`src/rtl/bus_sizer_pkg.sv`:
```
// bus_sizer_pkg: shared types and helpers for the word-to-narrow-bus sizer.
//   state_t   - sizer FSM states (IDLE/WAIT/SAMPLE/DONE)
//   lane_bits - width of the lane index for R = WORD_BITS/NARROW_BITS lanes
package bus_sizer_pkg;

    typedef enum logic [1:0] {
        ST_IDLE   = 2'd0,
        ST_WAIT   = 2'd1,
        ST_SAMPLE = 2'd2,
        ST_DONE   = 2'd3
    } state_t;

    // R is 2 or 4, so one or two lane-select bits.
    function automatic int lane_bits(input int r);
        return (r > 2) ? 2 : 1;
    endfunction

endpackage

```
`src/rtl/bus_sizer_if.sv`:
```
// bus_sizer_if: CPU-side and narrow-bus signals of the sizer.
//   master modport: the CPU/bus environment (drives clk_en, memen, start, we,
//                   sysrdy, d8, q; observes the sizer outputs)
//   slave modport : the sizer itself
//
// Handshake: a CPU access is requested by memen & start (sampled only on
// clk_en ticks while idle); ready low means the CPU must hold memen and its
// write data until ready returns high. On the narrow side memen8 is the
// request and sysrdy the completion: a narrow cycle finishes on the first
// clk_en tick in the sample phase with sysrdy high. Dropping memen while
// ready is low aborts the access.
interface bus_sizer_if
    import bus_sizer_pkg::*;
#(
    parameter int WORD_BITS   = 16,
    parameter int NARROW_BITS = 8,
    parameter int LANE_W      = lane_bits(WORD_BITS / NARROW_BITS)
) ();

    logic                   clk_en;
    logic                   memen;
    logic                   start;
    logic                   we;
    logic                   sysrdy;
    logic [NARROW_BITS-1:0] d8;
    logic [WORD_BITS-1:0]   q;
    logic                   ready;
    logic                   memen8;
    logic                   we8;
    logic [LANE_W-1:0]      lane;
    logic [NARROW_BITS-1:0] q8;
    logic [WORD_BITS-1:0]   d;
    logic                   busy;
    state_t                 state;   // FSM state, for debug/observation

    modport master (
        output clk_en, memen, start, we, sysrdy, d8, q,
        input  ready, memen8, we8, lane, q8, d, busy, state
    );

    modport slave (
        input  clk_en, memen, start, we, sysrdy, d8, q,
        output ready, memen8, we8, lane, q8, d, busy, state
    );

endinterface

```
`src/rtl/bus_sizer_timer.sv`:
```
// bus_sizer_timer: wait-state counter for one narrow cycle.
//   clk, reset  - clock, asynchronous active-high reset
//   clk_en      - counter advances only on enabled ticks
//   load        - clear the count (held while not in the wait phase)
//   wait_states - number of wait ticks per narrow cycle (0-15)
//   expired     - this tick is the last wait tick (always 1 when wait_states=0)
module bus_sizer_timer (
    input  logic       clk,
    input  logic       reset,
    input  logic       clk_en,
    input  logic       load,
    input  logic [3:0] wait_states,
    output logic       expired
);

    logic [3:0] cnt_q, cnt_d;

    always_comb begin
        // Counting from 0, the wait phase ends on the tick where the count
        // would reach wait_states.
        expired = (wait_states == 4'd0) || ((cnt_q + 4'd1) == wait_states);
        cnt_d   = cnt_q;
        if (clk_en) begin
            if (load) begin
                cnt_d = 4'd0;
            end else if (!expired) begin
                cnt_d = cnt_q + 4'd1;
            end
        end
    end

    always_ff @(posedge clk or posedge reset) begin
        if (reset) begin
            cnt_q <= 4'd0;
        end else begin
            cnt_q <= cnt_d;
        end
    end

endmodule

```
`src/rtl/bus_sizer.sv`:
```
// bus_sizer: splits one CPU word access into R = WORD_BITS/NARROW_BITS narrow
// cycles, holds the CPU not-ready meanwhile and assembles read data.
//   clk, reset - clock, asynchronous active-high reset
//   bus        - bus_sizer_if slave: CPU request/data, narrow-bus strobes,
//                lane select, write lane data, assembled read word, busy,
//                FSM state
// Lane k lives in bits [(R-1-k)*NARROW_BITS +: NARROW_BITS] of the word, so
// lane R-1 is the least significant slice.
module bus_sizer
    import bus_sizer_pkg::*;
#(
    parameter int WORD_BITS   = 16,
    parameter int NARROW_BITS = 8,
    parameter int WAIT_STATES = 4,
    parameter int LOW_FIRST   = 1
) (
    input  logic       clk,
    input  logic       reset,
    bus_sizer_if.slave bus
);

    localparam int R      = WORD_BITS / NARROW_BITS;
    localparam int LANE_W = lane_bits(R);
    localparam logic [LANE_W-1:0] LANE_START = LANE_W'((LOW_FIRST != 0) ? R - 1 : 0);
    localparam logic [LANE_W-1:0] LANE_LAST_CNT = LANE_W'(R - 1);
    // With no wait states the wait phase is skipped entirely.
    localparam state_t CYCLE_ENTRY = (WAIT_STATES == 0) ? ST_SAMPLE : ST_WAIT;

    state_t               state_q, state_d;
    logic [LANE_W-1:0]    lane_q, lane_d;
    logic [LANE_W-1:0]    cnt_q, cnt_d;
    logic [WORD_BITS-1:0] d_q, d_d;
    logic                 expired;

    // Counter is held clear outside the wait phase, so every wait phase
    // starts from zero.
    bus_sizer_timer u_timer (
        .clk        (clk),
        .reset      (reset),
        .clk_en     (bus.clk_en),
        .load       (state_q != ST_WAIT),
        .wait_states(4'(WAIT_STATES)),
        .expired    (expired)
    );

    always_comb begin
        state_d = state_q;
        lane_d  = lane_q;
        cnt_d   = cnt_q;
        d_d     = d_q;
        if (bus.clk_en) begin
            unique case (state_q)
                ST_IDLE: begin
                    if (bus.memen && bus.start) begin
                        lane_d  = LANE_START;
                        cnt_d   = '0;
                        state_d = CYCLE_ENTRY;
                    end
                end
                ST_WAIT: begin
                    if (!bus.memen) begin
                        state_d = ST_IDLE;
                    end else if (expired) begin
                        state_d = ST_SAMPLE;
                    end
                end
                ST_SAMPLE: begin
                    if (!bus.memen) begin
                        state_d = ST_IDLE;
                    end else if (bus.sysrdy) begin
                        for (int k = 0; k < R; k++) begin
                            if (lane_q == LANE_W'(k)) begin
                                d_d[(R-1-k)*NARROW_BITS +: NARROW_BITS] = bus.d8;
                            end
                        end
                        lane_d  = (LOW_FIRST != 0) ? lane_q - LANE_W'(1) : lane_q + LANE_W'(1);
                        cnt_d   = cnt_q + LANE_W'(1);
                        state_d = (cnt_q == LANE_LAST_CNT) ? ST_DONE : CYCLE_ENTRY;
                    end
                end
                ST_DONE: begin
                    if (!bus.memen) begin
                        state_d = ST_IDLE;
                    end
                end
                default: state_d = ST_IDLE;
            endcase
        end
    end

    always_ff @(posedge clk or posedge reset) begin
        if (reset) begin
            state_q <= ST_IDLE;
            lane_q  <= LANE_START;
            cnt_q   <= '0;
            d_q     <= '1;
        end else begin
            state_q <= state_d;
            lane_q  <= lane_d;
            cnt_q   <= cnt_d;
            d_q     <= d_d;
        end
    end

    always_comb begin
        bus.q8 = '0;
        for (int k = 0; k < R; k++) begin
            if (lane_q == LANE_W'(k)) begin
                bus.q8 = bus.q[(R-1-k)*NARROW_BITS +: NARROW_BITS];
            end
        end
    end

    // ready drops combinationally on the request tick so the CPU stalls at once.
    assign bus.ready  = ((state_q == ST_IDLE) && !(bus.memen && bus.start)) ||
                        (state_q == ST_DONE);
    assign bus.memen8 = (state_q == ST_WAIT) || (state_q == ST_SAMPLE);
    assign bus.we8    = bus.we && bus.memen8;
    assign bus.lane   = lane_q;
    assign bus.d      = d_q;
    assign bus.busy   = (state_q != ST_IDLE);
    assign bus.state  = state_q;

endmodule

```
`src/flat_wrapper.sv`:
```
// flat-port wrapper written by rule: the top's interface ports become plain ports
module bus_sizer_flat import bus_sizer_pkg::*;
#(
    parameter int WORD_BITS   = 16,
    parameter int NARROW_BITS = 8,
    parameter int WAIT_STATES = 4,
    parameter int LOW_FIRST   = 1
)
  (clk, reset, bus_clk_en, bus_memen, bus_start, bus_we, bus_sysrdy, bus_d8, bus_q, bus_ready, bus_memen8, bus_we8, bus_lane, bus_q8, bus_d, bus_busy, bus_state);
  bus_sizer_if #(.WORD_BITS(WORD_BITS), .NARROW_BITS(NARROW_BITS)) bus_i ();
  input  logic clk;
  input  logic reset;
  input wire logic [$bits(bus_i.clk_en)-1:0] bus_clk_en;
  input wire logic [$bits(bus_i.memen)-1:0] bus_memen;
  input wire logic [$bits(bus_i.start)-1:0] bus_start;
  input wire logic [$bits(bus_i.we)-1:0] bus_we;
  input wire logic [$bits(bus_i.sysrdy)-1:0] bus_sysrdy;
  input wire logic [$bits(bus_i.d8)-1:0] bus_d8;
  input wire logic [$bits(bus_i.q)-1:0] bus_q;
  output wire logic [$bits(bus_i.ready)-1:0] bus_ready;
  output wire logic [$bits(bus_i.memen8)-1:0] bus_memen8;
  output wire logic [$bits(bus_i.we8)-1:0] bus_we8;
  output wire logic [$bits(bus_i.lane)-1:0] bus_lane;
  output wire logic [$bits(bus_i.q8)-1:0] bus_q8;
  output wire logic [$bits(bus_i.d)-1:0] bus_d;
  output wire logic [$bits(bus_i.busy)-1:0] bus_busy;
  output wire logic [$bits(bus_i.state)-1:0] bus_state;
  assign bus_i.clk_en = bus_clk_en;
  assign bus_i.memen = bus_memen;
  assign bus_i.start = bus_start;
  assign bus_i.we = bus_we;
  assign bus_i.sysrdy = bus_sysrdy;
  assign bus_i.d8 = bus_d8;
  assign bus_i.q = bus_q;
  assign bus_ready = bus_i.ready;
  assign bus_memen8 = bus_i.memen8;
  assign bus_we8 = bus_i.we8;
  assign bus_lane = bus_i.lane;
  assign bus_q8 = bus_i.q8;
  assign bus_d = bus_i.d;
  assign bus_busy = bus_i.busy;
  assign bus_state = bus_i.state;
  bus_sizer #(.WORD_BITS(WORD_BITS), .NARROW_BITS(NARROW_BITS), .WAIT_STATES(WAIT_STATES), .LOW_FIRST(LOW_FIRST)) u_core (.clk(clk), .reset(reset), .bus(bus_i));
endmodule
```
`config.mk`:
```
export PLATFORM = ihp-sg13g2
export DESIGN_NAME = bus_sizer_flat
export DESIGN_NICKNAME = d
export VERILOG_FILES = /design/src/rtl/bus_sizer_pkg.sv /design/src/rtl/bus_sizer_if.sv /design/src/rtl/bus_sizer_timer.sv /design/src/rtl/bus_sizer.sv /design/src/flat_wrapper.sv
export SDC_FILE = /design/constraint.sdc
export NUM_CORES = 1
export LEC_CHECK = 0
export ABC_AREA = 1
export BUFFER_PORTS_ARGS = -buffer_cell sg13g2_buf_2
export CORE_UTILIZATION = 49
export CTS_BUF_LIST = sg13g2_buf_4
export CTS_CLUSTER_DIAMETER = 150
export DETAILED_ROUTE_END_ITERATION = 6
export GPL_TIMING_DRIVEN = 0
export PLACE_DENSITY = 0.9
export SYNTH_ARGS = -nofsm -noshare
export SYNTH_HDL_FRONTEND = slang
export SYNTH_SLANG_ARGS = --single-unit
```
`constraint.sdc`:
```
create_clock -name clk -period 1.2 [get_ports clk]
set_input_delay 0.18 -clock clk [delete_from_list [all_inputs] [get_ports clk]]
set_output_delay 0.18 -clock clk [all_outputs]
set_load 0.01 [all_outputs]
```
---- Yosys cells after proc, flatten, opt, wreduce, memory -nomap -nowiden ----
Index checks and enable logic that the tools add are counted.
word-level totals
  output and inout port bits .............. 31
  word-level logic and storage cells ...... 55
  register bits ........................... 24
cells by class
  bitwise logic cells ..................... 1
  reductions and logical operators ........ 14
  mux-type cells .......................... 19
  eq/ne operators ......................... 12
  add/sub/neg operators ................... 3
operators with widths
  cell                   number
  $reduce_and A5 Y1      4
  $mux W2                7
  $mux W4                2
  $mux W8                1
  $ne A2 B2 Y1 const B   4
  $pmux W2 S4            1
  $mux W1                6
  $add A4 B1 Y4 const B  1
  $eq A2 B2 Y1 const B   2
  $eq A4 B3 Y1 const B   1
  $ne A2 B1 Y1 const B   2
  $pmux W1 S2            2
  $reduce_bool A2 Y1     2
  $logic_and A1 B1 Y1    3
  $ne A3 B2 Y1 const B   1
  $ne A3 B3 Y1 const B   1
  $eq A2 B1 Y1 const B   1
  $logic_not A2 Y1       1
  $logic_or A1 B1 Y1     2
  $reduce_and A2 Y1      1
  $add A1 B1 Y1 const B  1
  $logic_not A1 Y1       1
  $not A1 Y1             1
  $sub A1 B1 Y1 const B  1

---- Logic depth before layout (Yosys ltp) ----
Gate-level depths: netlist of run 1.
  depth in word-level cells ............... 5
  mapped depth ............................ 9
  mapped depth without buffers ............ 9

---- Hierarchy ----
A second synthesis of run 1 with hierarchy kept.
second synthesis, totals
  cells, all modules ...................... 180
  area, all modules ....................... 2540.2 µm²
modules (own cells, without submodules)
  module           times used  area an instance (µm²)  cells an instance
  bus_sizer        1           1945.0                  126
  bus_sizer_timer  1           595.1                   54

---- Least setup slack after synthesis of run 1 ----
No wires, ideal clock.
  kind .................................... flip-flop to flip-flop
  start ................................... register u_core.state_q[1], in the netlist u_core.bus.state[1]
  end ..................................... register u_core.d_q[0], in the netlist u_core.bus.d[0]
  data required time ...................... 1.073 ns
  path buffers ............................ 1
  stages on the path, launching flop included .. 8
  setup slack ............................. 0.224 ns
  data arrival time ....................... 0.849 ns
  cell sequence ........................... dfrbpq_1 > inv_4 > nor2_2 > nand2_2 > nor3_2 > nand2_2 > buf_4 > o21ai_1
on the way
  word-level cells in the longest chain between the ends .. 2
RTL lines
  element                             RTL line          RTL
  start: declaration                  bus_sizer.sv:29   state_t state_q, state_d;
  start signal: assignment            bus_sizer.sv:98   state_q <= state_d;
  $eq A2 B2 Y1                        bus_sizer.sv:52   unique case (state_q)
  $reduce_and A5 Y1 (no source line)  n/a
  end signal: assignment              bus_sizer.sv:96   d_q <= '1;
  end signal: assignment              bus_sizer.sv:101  d_q <= d_d;
  end: declaration                    bus_sizer.sv:32   logic [WORD_BITS-1:0] d_q, d_d;
Every way passes these cells.
A chain may end at the register's enable or synchronous reset.

---- Final worst setup path of run 1 ----
  start ................................... register u_core.lane_q, in the netlist u_core.bus.lane
  end ..................................... output bus_q8[0]
on the way
  word-level cells in the longest chain between the ends .. 1
RTL lines
  element                   RTL line            RTL
  start: declaration        bus_sizer.sv:30     logic [LANE_W-1:0] lane_q, lane_d;
  start signal: assignment  bus_sizer.sv:99     lane_q <= lane_d;
  $mux W8                   bus_sizer.sv:108    if (lane_q == LANE_W'(k)) begin
  end: declaration          flat_wrapper.sv:24  output wire logic [$bits(bus_i.q8)-1:0] bus_q8;
Every way passes these cells.

==> metrics.txt, run 1 <==
status=finished, final reports clean; Final Max Tran Viols=0; Mapped Area=~2200 um2; Final Skew=between 0.003 and 0.004 ns; Die X=roughly 100 um; r2r worst-path depth=8; Clock Pin Slew Worst Setup and Hold Paths=~0.050 ns; Final period util=roughly nine tenths; Arr. time, crit path=just over 0.9 ns; Yosys top cell area share=a little over half; origin of the critical flop-to-flop path=u_core.bus.state[1]$_DFFE_PP0P_; Synth cell types=18; combinational power share=between 30 and 40%; number of hold violations in the final report=0; Finished Core Util=around two thirds; commonest non-fill, non-tap cell in the layout=buf_2; total power draw=about 0.0027 W; CORE AREA=about 4300 um2; CP Data Required Time=1.02 ns; P_int=0.00197 W; Critical Path Max Stage Delay=~0.19 ns; ratio of cells with drive above 1 in the final layout=between 30% and 40%; P per Cell Area=between 900 and 1000 nW/um2; Hold Startpoint=bus_d8[6]; DR DRC count=0; WHS Endpoint=u_core.bus.d[6]$_DFFE_PP1P_; TritonCTS clock tree=built; clock sinks=24; P_leak=96.1 nW; Sw Pwr=around 0.00069 W; CP endpoint kind=primary output; YS warnings=1; WL/cell=21.7 um; final worst path period need=1.10 ns; gr usage total=under 10%; Num CTS Buffers=5; endpoints failing setup=0; Cells on Worst Hold Path=2; # Taps=0; routed wire length=4840 um; critical-path maximum fanout=8; Least-Margin Pin Slew=between 0.2 and 0.25 ns; GP Congestion=0.548; Die Y-Extent=a little over 100 um; Worst slew margin=between 90% and 100%; initial antenna violation count=0; Fmax achieved=a little over 900 MHz; Worst Path Buf+Inv=3; port bufs=61; area leader, netlist=dfrbpq_1; Mapped Cells=approximately 150; area of the multi-input gates=approximately 850 um2; Seq pwr share=a little under three fifths; DRT Pass-1 Iters=4; crit-path cells=buf_1 -> buf_2 -> mux2_1 -> buf_2; CP max-delay cell=dfrbpq_1; Synth area leaders=dfrbpq_1 (53%), nand2_1 (11%), o21ai_1 (9.0%); max-fanout violation count=0; Place WS=-0.111 ns; H-tree levels=2; Rows=17; Avg Inst Size Synth=15.0 um2; setup tns final=0 ns; Net Sw Frac=about 26%; Antenna Cells=0; vias in the first global route=about 1200; register area=around 1200 um2; most frequent cells in the layout=buf_2 (64), nand2_1 (34), inv_1 (28); Clock Power Share=between 10% and 20%; DR vias/cell=roughly 5; MaxCap Viol Count=0; FF-to-FF End=u_core.bus.d[10]$_DFFE_PP1P_; most used cell, CP=buf_2; Synth Net Count=about 180; DPL Wire Length=a little over 4000 um; Final nets=roughly 260; vias=1115; initial drt markers=55; cts-stage hold buffer count=0; Top Family by Delay on Critical Path=buffers and inverters; VDD IR max=approximately 11 mV; grt ovf=0; Initial Util=about half; remaining antenna violation count=0; critical path type=reg2out; post-route worst setup slack=a little under 0.1 ns; clock latency reported for the late side of the worst-skew pair=between 0.15 and 0.2 ns; Worst Hold Class=in2reg; Synth Register Bits=24; Seq/Total Area, Yosys=around 53%; DIE AREA=about 10000 um2; maximum number of pins on one net before global-route repair=9; Filler cells=about 240; Worst Setup Start Kind=flip-flop; clk root buf=buf_4; I/O pin count=62; RSZ-0062 raised after global routing=no; reg2reg setup slack=around 0.098 ns; CTS Buffer Depth=2; Synth-to-Final Area Change=31.7%; first-pass GRT wire length=7520 um
## Yosys cell counts
| cell type | instances |
|---|---|
| xnor2_1 | 1 |
| nor2_1 | 11 |
| dfrbpq_1 | 24 |
| inv_4 | 1 |
| mux2_1 | 8 |
| o21ai_1 | 22 |
| nor3_1 | 1 |
| buf_4 | 2 |
| and2_1 | 2 |
| nand2_1 | 34 |
| nor2_2 | 1 |
| nand2b_1 | 2 |
| nand2_2 | 3 |
| a21oi_1 | 3 |
| nor3_2 | 1 |
| inv_1 | 28 |
| buf_1 | 1 |
| nand3_1 | 3 |
## metrics by stage
stage               hold WS [ns]  instance area (um2)  instances
global placement           0.278                 2770        209
floorplan                  0.261                 2220        148
finish                     0.132                 2920        223
global route               0.113                 2920        223
detailed placement         0.283                 2830        216
CTS                        0.127                 2910        223
## layout make-up
class	instances	area share [%]
multi-input cells	92	29.0
repair buffers	70	21.3
inverters	29	5.58
clock buffers	5	2.48
plain buffers	3	1.24
flip-flops and latches	24	40.3
## what timing repair did
item | 4_1_cts | 5_1_grt
pin swaps | 1 | 0
gates resized for setup | 0 | 6
setup buffers | 2 | 0
endpoints found under the setup margin | 13 | 21
## worst max-delay path by stage
stage                                     from                      endpoint  slack [ns]  depth (start not counted)
2_1_floorplan  u_core.bus.state[1]$_DFFE_PP0P_   u_core.bus.d[0]$_DFFE_PP1P_        0.22                          7
3_3_place_gp   u_core.bus.state[1]$_DFFE_PP0P_   u_core.bus.d[6]$_DFFE_PP1P_        0.08                          7
3_5_place_dp   u_core.bus.state[1]$_DFFE_PP0P_   u_core.bus.d[0]$_DFFE_PP1P_       -0.11                          8
4_1_cts        u_core.bus.state[1]$_DFFE_PP0P_   u_core.bus.d[5]$_DFFE_PP1P_       0.008                          8
5_1_grt        u_core.bus.state[1]$_DFFE_PP0P_  u_core.bus.d[10]$_DFFE_PP1P_        0.02                          8
6_report           u_core.bus.lane$_DFFE_PP1P_                     bus_q8[0]         0.1                          4
## power by group through the flow
stage	Sequential, W	Combinational, W	Clock, W
floorplan	0.00151	0.000472	0
global placement	0.00153	0.000788	0
detailed placement	0.00153	0.000821	0
CTS	0.00152	0.000819	0.000323
global route	0.00155	0.000911	0.000359
finish	0.00152	0.000818	0.000315
## cells by family after synthesis
logic type | after synthesis | synth area share [%]
flip-flops | 24 | 52.9
buffers and inverters | 32 | 8.99
XOR/XNOR | 1 | 0.654
multiplexers | 8 | 6.54
AND/OR/NAND/NOR | 58 | 20.7
AO/OA/AOI/OAI | 25 | 10.2
## state kept, by name, summed over array words and instances (netlist names)
name / count
u_core.u_timer.cnt_q: 4
u_core.cnt_q: 1
u_core.bus.lane: 1
u_core.bus.d: 16
u_core.bus.state: 2
## metal layers
| layer | track usage [%] | up-vias | wire length [um] |
|---|---|---|---|
| Metal1 | - | 627 | - |
| Metal3 | 9.63 | 20 | 1950 |
| Metal5 | 0 | - | 0 |
| Metal4 | 0 | 0 | 90 |
| Metal2 | 18.5 | 468 | 2800 |
Power figures use the tool's default switching activity.
==> run 2: changes to the inputs <==
--- a/config.mk
+++ b/config.mk
@@ -5,7 +5,7 @@
 export SDC_FILE = /design/constraint.sdc
 export NUM_CORES = 1
 export LEC_CHECK = 0
-export ABC_AREA = 1
+export ABC_AREA = 0
 export BUFFER_PORTS_ARGS = -buffer_cell sg13g2_buf_2
 export CORE_UTILIZATION = 49
 export CTS_BUF_LIST = sg13g2_buf_4
==> run 2 against run 1 <==
Clock-buffer cell count stayed put. Fmax is 3.2% lower. Global-route usage grew 0.89 points. Synthesized area up 0.57%. Critical path depth rose by 1. Critical path type unchanged. Highest routed layer unchanged.
==> metrics.txt, run 2 <==
status=finished, final reports clean; Worst slew margin=90.2% (-1.4 points); number of hold violations in the final report=0 (unchanged); DPL Wire Length=4420 um (+9.6%); crit path launch=u_core.bus.state[1]$_DFFE_PP0P_; largest family of logic cells by synthesized area=multiplexers; maximum number of pins on one net before global-route repair=9 (unchanged); DIE AREA=10500 um2 (+0.38%); DR DRC count=0 (unchanged); Fmax achieved=879 MHz (-3.2%); mux contribution to synthesized area=20.3% (+14 points); port bufs=61 (unchanged); Num CTS Buffers=5 (unchanged); Top Usage Layer GRT=Metal2; DP Area=2840 um2 (+0.71%); GP Congestion=0.548 (about the same); first-pass GRT wire length=8500 um (+13%); Synth area leaders=dfrbpq_1 (53%), mux2_1 (20%), inv_1 (7.3%); dpl cells=192 (-11%); post-synthesis compound-gate area fraction=6.90% (-3.3 points); clock latency reported for the late side of the worst-skew pair=0.19 ns (about the same); commonest non-fill, non-tap cell in the layout=buf_2; I/O pin count=62 (unchanged); Avg Inst Size Synth=18.2 um2 (+21%); TritonCTS clock tree=built; most frequent cells in the layout=buf_2 (63), inv_1 (30), mux2_1 (25); initial antenna violation count=0 (unchanged); VDD IR max=5.03 mV (-56%); Synth top cells by count=inv_1 (30), mux2_1 (25), dfrbpq_1 (24); area leader, netlist=dfrbpq_1; remaining antenna violation count=0 (unchanged); final worst path period need=1.14 ns (+0.0364 ns); max-fanout violation count=0 (unchanged); origin of the critical flop-to-flop path=u_core.bus.state[1]$_DFFE_PP0P_; GR Layer Usage Metal3=9.32% (-0.31 points); Synth Register Bits=24 (unchanged); endpoints failing setup=0 (unchanged); Antenna Cells=0 (unchanged); # Taps=0 (unchanged); grt ovf=0 (unchanged); reg2reg setup slack=0.10 ns (about the same); Die X=103 um (+0.19%); critical path type=reg2out; RSZ-0062 raised after global routing=no; DRT Pass-1 Iters=4 (unchanged); r2r worst-path depth=4 (-4); Primary FF master, synth=dfrbpq_1; Final nets=230 (-10%); routed wire length=5360 um (+11%); Yosys top cell area share=52.6% (-0.30 points); ratio of cells with drive above 1 in the final layout=37.6% (+1.7 points); P_leak=104 nW (+7.9%); Mapped Cells=123 (-17%); CP Capture Point=bus_we8; Metal2 track demand over resource=23.1% (+4.5 points); Worst Hold Class=in2reg; FF-to-FF End=u_core.bus.d[3]$_DFFE_PP1P_; vias in the first global route=1130 (-2.8%); CP Data Required Time=1.02 ns (about the same); Die Y-Extent=103 um (+0.19%); Mapped Area=2230 um2 (+0.57%); CTS Buffer Depth=2 (unchanged); MaxCap Viol Count=0 (unchanged); H-tree levels=2 (unchanged); Clock Pin Slew Worst Setup and Hold Paths=0.05 ns (about the same); final instance area=2970 um2 (+1.5%); DR vias/cell=5.56 (+11%); Worst Setup Start Kind=flip-flop; Seq/Total Area, Yosys=52.6% (-0.30 points); post-synthesis simple-gate area fraction=11.2% (-9.5 points); CP endpoint kind=primary output; WL/cell=27.2 um (+25%); max reg flops=16 (unchanged); YS warnings=1 (unchanged); Synth-to-Final Area Change=32.9%; setup tns final=0 ns (unchanged); Rows=17 (unchanged); critical-path maximum fanout=8 (unchanged); Final Skew=0.00575 ns (+0.00179 ns); vias=1096 (-1.7%); Final period util=94.8% (+3.0 points); final non-filler cell total=197 (-12%); Final Max Tran Viols=0 (unchanged); initial drt markers=108 (+96%); clk root buf=buf_4; clock sinks=24 (unchanged); gr usage total=7.61% (+0.89 points); Initial Util=51.7% (-0.076 points); P per Cell Area=625 nW/um2 (-31%); Arr. time, crit path=0.96 ns (+0.04 ns); Synth Net Count=154 (-14%); Least-Margin Pin Slew=0.245 ns (+0.0356 ns); top-count cell post-synth=inv_1; Synth cell types=21 (+3); Metal4 GRT Util=0% (unchanged); CORE AREA=4320 um2 (+0.72%); cts-stage hold buffer count=0 (unchanged); XOR/XNOR Fraction of Synth Area=0.650% (-0.0037 points)
## run 2: cells by family (layout without fill, tap and decap cells)
kind of cell / after synthesis / in the layout
and+or+nand+nor: 25 / 25
xor gates and xnor gates: 1 / 1
buffers and inverters: 33 / 107
muxes: 25 / 25
AOI/OAI and AO/OA: 15 / 15
DFF: 24 / 24
## run 2: layout make-up
cell class              count  area (um2)
plain buffers               2        16.3
clock buffers               5        72.6
repair buffers             70         668
flip-flops and latches     24        1180
inverters                  30         163
fillers                   204        1350
multi-input cells          66         873
## run 2: worst min path at each step
stage                                            from                             endpoint  slack [ns]  cells after the start
after floorplan                            bus_clk_en  u_core.u_timer.cnt_q[1]$_DFFE_PP0P_        0.25                      1
after CTS                                  bus_clk_en  u_core.u_timer.cnt_q[1]$_DFFE_PP0P_        0.17                      2
after global routing                       bus_clk_en  u_core.u_timer.cnt_q[1]$_DFFE_PP0P_        0.18                      2
after global placement    u_core.bus.d[6]$_DFFE_PP1P_          u_core.bus.d[6]$_DFFE_PP1P_        0.31                      1
after detailed placement  u_core.bus.d[4]$_DFFE_PP1P_          u_core.bus.d[4]$_DFFE_PP1P_        0.31                      1
final                                      bus_clk_en  u_core.u_timer.cnt_q[1]$_DFFE_PP0P_        0.18                      2
## run 2: repair_timing
action,in CTS,in global routing
gates resized for setup,4,5
pin swaps,1,0
hold endpoints to repair,0,0
setup buffers,1,0
setup endpoints to repair,20,7
## run 2: critical path: stages (launching register included)
cell and delay (ns):
dfrbpq_1 0.21, buf_2 0.10, buf_4 0.11, xor2_1 0.14, and2_1 0.12, buf_2 0.08
## run 2: power breakdown
group | total (W) | switching, W | internal (W)
registers | 0.00121 | 0.0000357 | 0.00118
logic | 0.000330 | 0.000159 | 0.000171
clock network | 0.000314 | 0.000160 | 0.000154
## run 2: per-layer routing
metal / up-vias / wire (um)
Metal5: - / 0
Metal4: 0 / 117
Metal3: 25 / 1980
Metal2: 500 / 3260
Metal1: 571 / -
## run 2: stage by stage
stage / power (W) / utilization, % / worst slack, ns / hold slack, ns
3_3_place_gp: 0.00151 / 64.5 / -0.0538 / 0.308
6_report: 0.00186 / 68.7 / 0.0620 / 0.177
2_1_floorplan: 0.00138 / - / 0.189 / 0.252
3_5_place_dp: 0.00154 / 65.9 / -0.0912 / 0.311
4_1_cts: 0.00185 / 68.3 / 0.00624 / 0.171
5_1_grt: 0.00192 / 68.7 / 0.00702 / 0.182
==> run 3: changes to the inputs <==
--- a/config.mk
+++ b/config.mk
@@ -12,7 +12,7 @@
 export CTS_CLUSTER_DIAMETER = 150
 export DETAILED_ROUTE_END_ITERATION = 6
 export GPL_TIMING_DRIVEN = 0
-export PLACE_DENSITY = 0.9
+export PLACE_DENSITY = 0.83
 export SYNTH_ARGS = -nofsm -noshare
 export SYNTH_HDL_FRONTEND = slang
 export SYNTH_SLANG_ARGS = --single-unit
==> constraint.sdc (replaced) <==
create_clock -name clk -period 1.2 [get_ports clk]
set_input_delay 0.18 -clock clk [delete_from_list [all_inputs] [get_ports clk]]
set_output_delay 0.18 -clock clk [all_outputs]
set_load 0.1 [all_outputs]
==> run 3 against run 2 <==
Total power is 20% higher. First-iteration DRC count decreased by 62%. Hold slack improved by 0.012 ns. Global-route usage down 0.75 points. Critical endpoint is now bus_ready. Largest cell class unchanged.
==> metrics.txt, run 3 (synthesized netlist as in run 2, its figures left out) <==
WL/cell=24.8 um (-9.0%); Antenna Cells=0 (unchanged); commonest non-fill, non-tap cell in the layout=buf_2; RSZ-0062 raised after global routing=no; post-route worst setup slack=0.0704 ns (+0.00844 ns); clock sinks=24 (unchanged); CTS Buffer Depth=2 (unchanged); Least-Margin Pin Slew=0.229 ns (-0.0156 ns); Final Skew=0.00292 ns (-0.00284 ns); first-pass GRT wire length=7830 um (-7.9%); VDD IR max=4.01 mV (-20%); clk root buf=buf_4; Initial Util=51.7% (unchanged); remaining antenna violation count=0 (unchanged); Filler cells=210 (+2.9%); Place WS=-0.0731 ns (+0.0181 ns); DR vias/cell=5.34 (-4.1%); critical path type=reg2out; Clock Pin Slew Worst Setup and Hold Paths=0.05 ns (about the same); port bufs=61 (unchanged); Metal2 WL=2810 um (-14%); Worst Setup Start Kind=flip-flop; routed wire length=4950 um (-7.6%); DR WL Metal3=2100 um (+6.1%); MaxCap Viol Count=0 (unchanged); DRT Pass-1 Iters=4 (unchanged); CORE AREA=4320 um2 (unchanged); # Taps=0 (unchanged); gr usage total=6.86% (-0.75 points); Die X=103 um (unchanged); Num CTS Buffers=5 (unchanged); ratio of cells with drive above 1 in the final layout=38.5% (+0.94 points); maximum number of pins on one net before global-route repair=9 (unchanged); H-tree levels=2 (unchanged); number of hold violations in the final report=0 (unchanged); Worst Hold Class=in2reg; Final period util=94.1% (-0.70 points); vias=1067 (-2.6%); I/O pin count=62 (unchanged); Die Y-Extent=103 um (unchanged); P per Cell Area=734 nW/um2 (+17%); CP Data Required Time=1.02 ns (about the same); GP Congestion=0.586 (+6.8%); Final Max Tran Viols=0 (unchanged); Synth-to-Final Area Change=36.0%; P_leak=99.2 nW (-4.3%); CP endpoint kind=primary output; clock latency reported for the late side of the worst-skew pair=0.19 ns (about the same); endpoints failing setup=0 (unchanged); max-fanout violation count=0 (unchanged); DIE AREA=10500 um2 (unchanged); initial drt markers=41 (-62%); critical-path maximum fanout=8 (unchanged); Arr. time, crit path=0.95 ns (about the same); DP Area=2880 um2 (+1.1%); final instance area=3040 um2 (+2.3%); grt ovf=0 (unchanged); Fmax achieved=885 MHz (+0.75%); final worst path period need=1.13 ns (-0.00844 ns); status=finished, final reports clean; most frequent cells in the layout=buf_2 (55), inv_1 (33), mux2_1 (25); Final nets=230 (unchanged); max reg flops=16 (unchanged); DR WL Metal4=45 um (-62%); vias in the first global route=1115 (-1.3%); initial antenna violation count=0 (unchanged); DR DRC count=0 (unchanged); TritonCTS clock tree=built; cts-stage hold buffer count=0 (unchanged); setup tns final=0 ns (unchanged); Rows=17 (unchanged); DR top layer=Metal4; DPL Wire Length=4020 um (-9.0%); Worst slew margin=90.9% (+0.62 points)
## run 3: cell types whose count changed in the layout (fill, tap and decap cells not counted)
cell      delta
dfrbpq_2     +2
dfrbpq_1     -2
and2_1       -1
or2_1        -1
inv_1        +3
buf_4        +6
buf_1        +1
buf_2        -8
or2_2        +1
and2_2       +1
buf_8        +1
## run 3: final timing paths
check                                                 from                                   to  slack [ns]  depth (start not counted)
max                        u_core.bus.state[0]$_DFFE_PP0P_                            bus_ready        0.07                          4
min in group asynchronous                            reset          u_core.bus.d[8]$_DFFE_PP1P_        0.24                          2
min reg2reg                    u_core.bus.d[4]$_DFFE_PP1P_          u_core.bus.d[4]$_DFFE_PP1P_        0.32                          1
max reg2reg                u_core.bus.state[0]$_DFFE_PP0P_          u_core.bus.d[6]$_DFFE_PP1P_        0.14                          5
min                                             bus_clk_en  u_core.u_timer.cnt_q[1]$_DFFE_PP0P_        0.19                          2
max in group asynchronous                            reset          u_core.bus.d[1]$_DFFE_PP1P_        0.42                          4
## run 3: worst max-delay path: stages (launching register included)
cell and delay (ns):
dfrbpq_2 0.21, buf_8 0.08, buf_1 0.16, a21o_1 0.15, buf_4 0.16
## run 3: per-stage QoR
step	utilization, %	instances	hold WS (ns)	total power (W)
2_1_floorplan	-	123	0.252	0.00175
3_3_place_gp	65.5	184	0.306	0.00187
3_5_place_dp	66.6	191	0.310	0.00190
4_1_cts	69.5	199	0.185	0.00223
5_1_grt	70.3	200	0.187	0.00230
6_report	70.3	200	0.188	0.00223
## run 3: final cells by class
type                            instances  area (um2)  area share [%]
Clock inverter                          3        16.3           0.538
Timing Repair Buffer                   69         675            22.2
Inverter                               30         163            5.38
Sequential cell                        24        1180            38.8
Multi-Input combinational cell         66         876            28.9
Buffer                                  3        54.4            1.79
Clock buffer                            5        72.6            2.39
## run 3: per-layer routing
layer   vias to the layer above  global-route usage [%]
Metal1                      574                       -
Metal2                      485                    19.1
Metal3                        8                    9.63
Metal4                        0                       0
Metal5                        -                       0
## run 3: report_power, final
| group | internal, W | total [W] | switching (W) |
|---|---|---|---|
| Clock | 0.000161 | 0.000333 | 0.000172 |
| Combinational | 0.000195 | 0.000684 | 0.000489 |
| Sequential | 0.00118 | 0.00121 | 0.0000333 |
## run 3: repair_timing
action,in CTS,in global routing
pin swaps,0,1
gates cloned,0,0
resized for setup,7,3
setup endpoints to repair,12,22
setup buffers,0,1
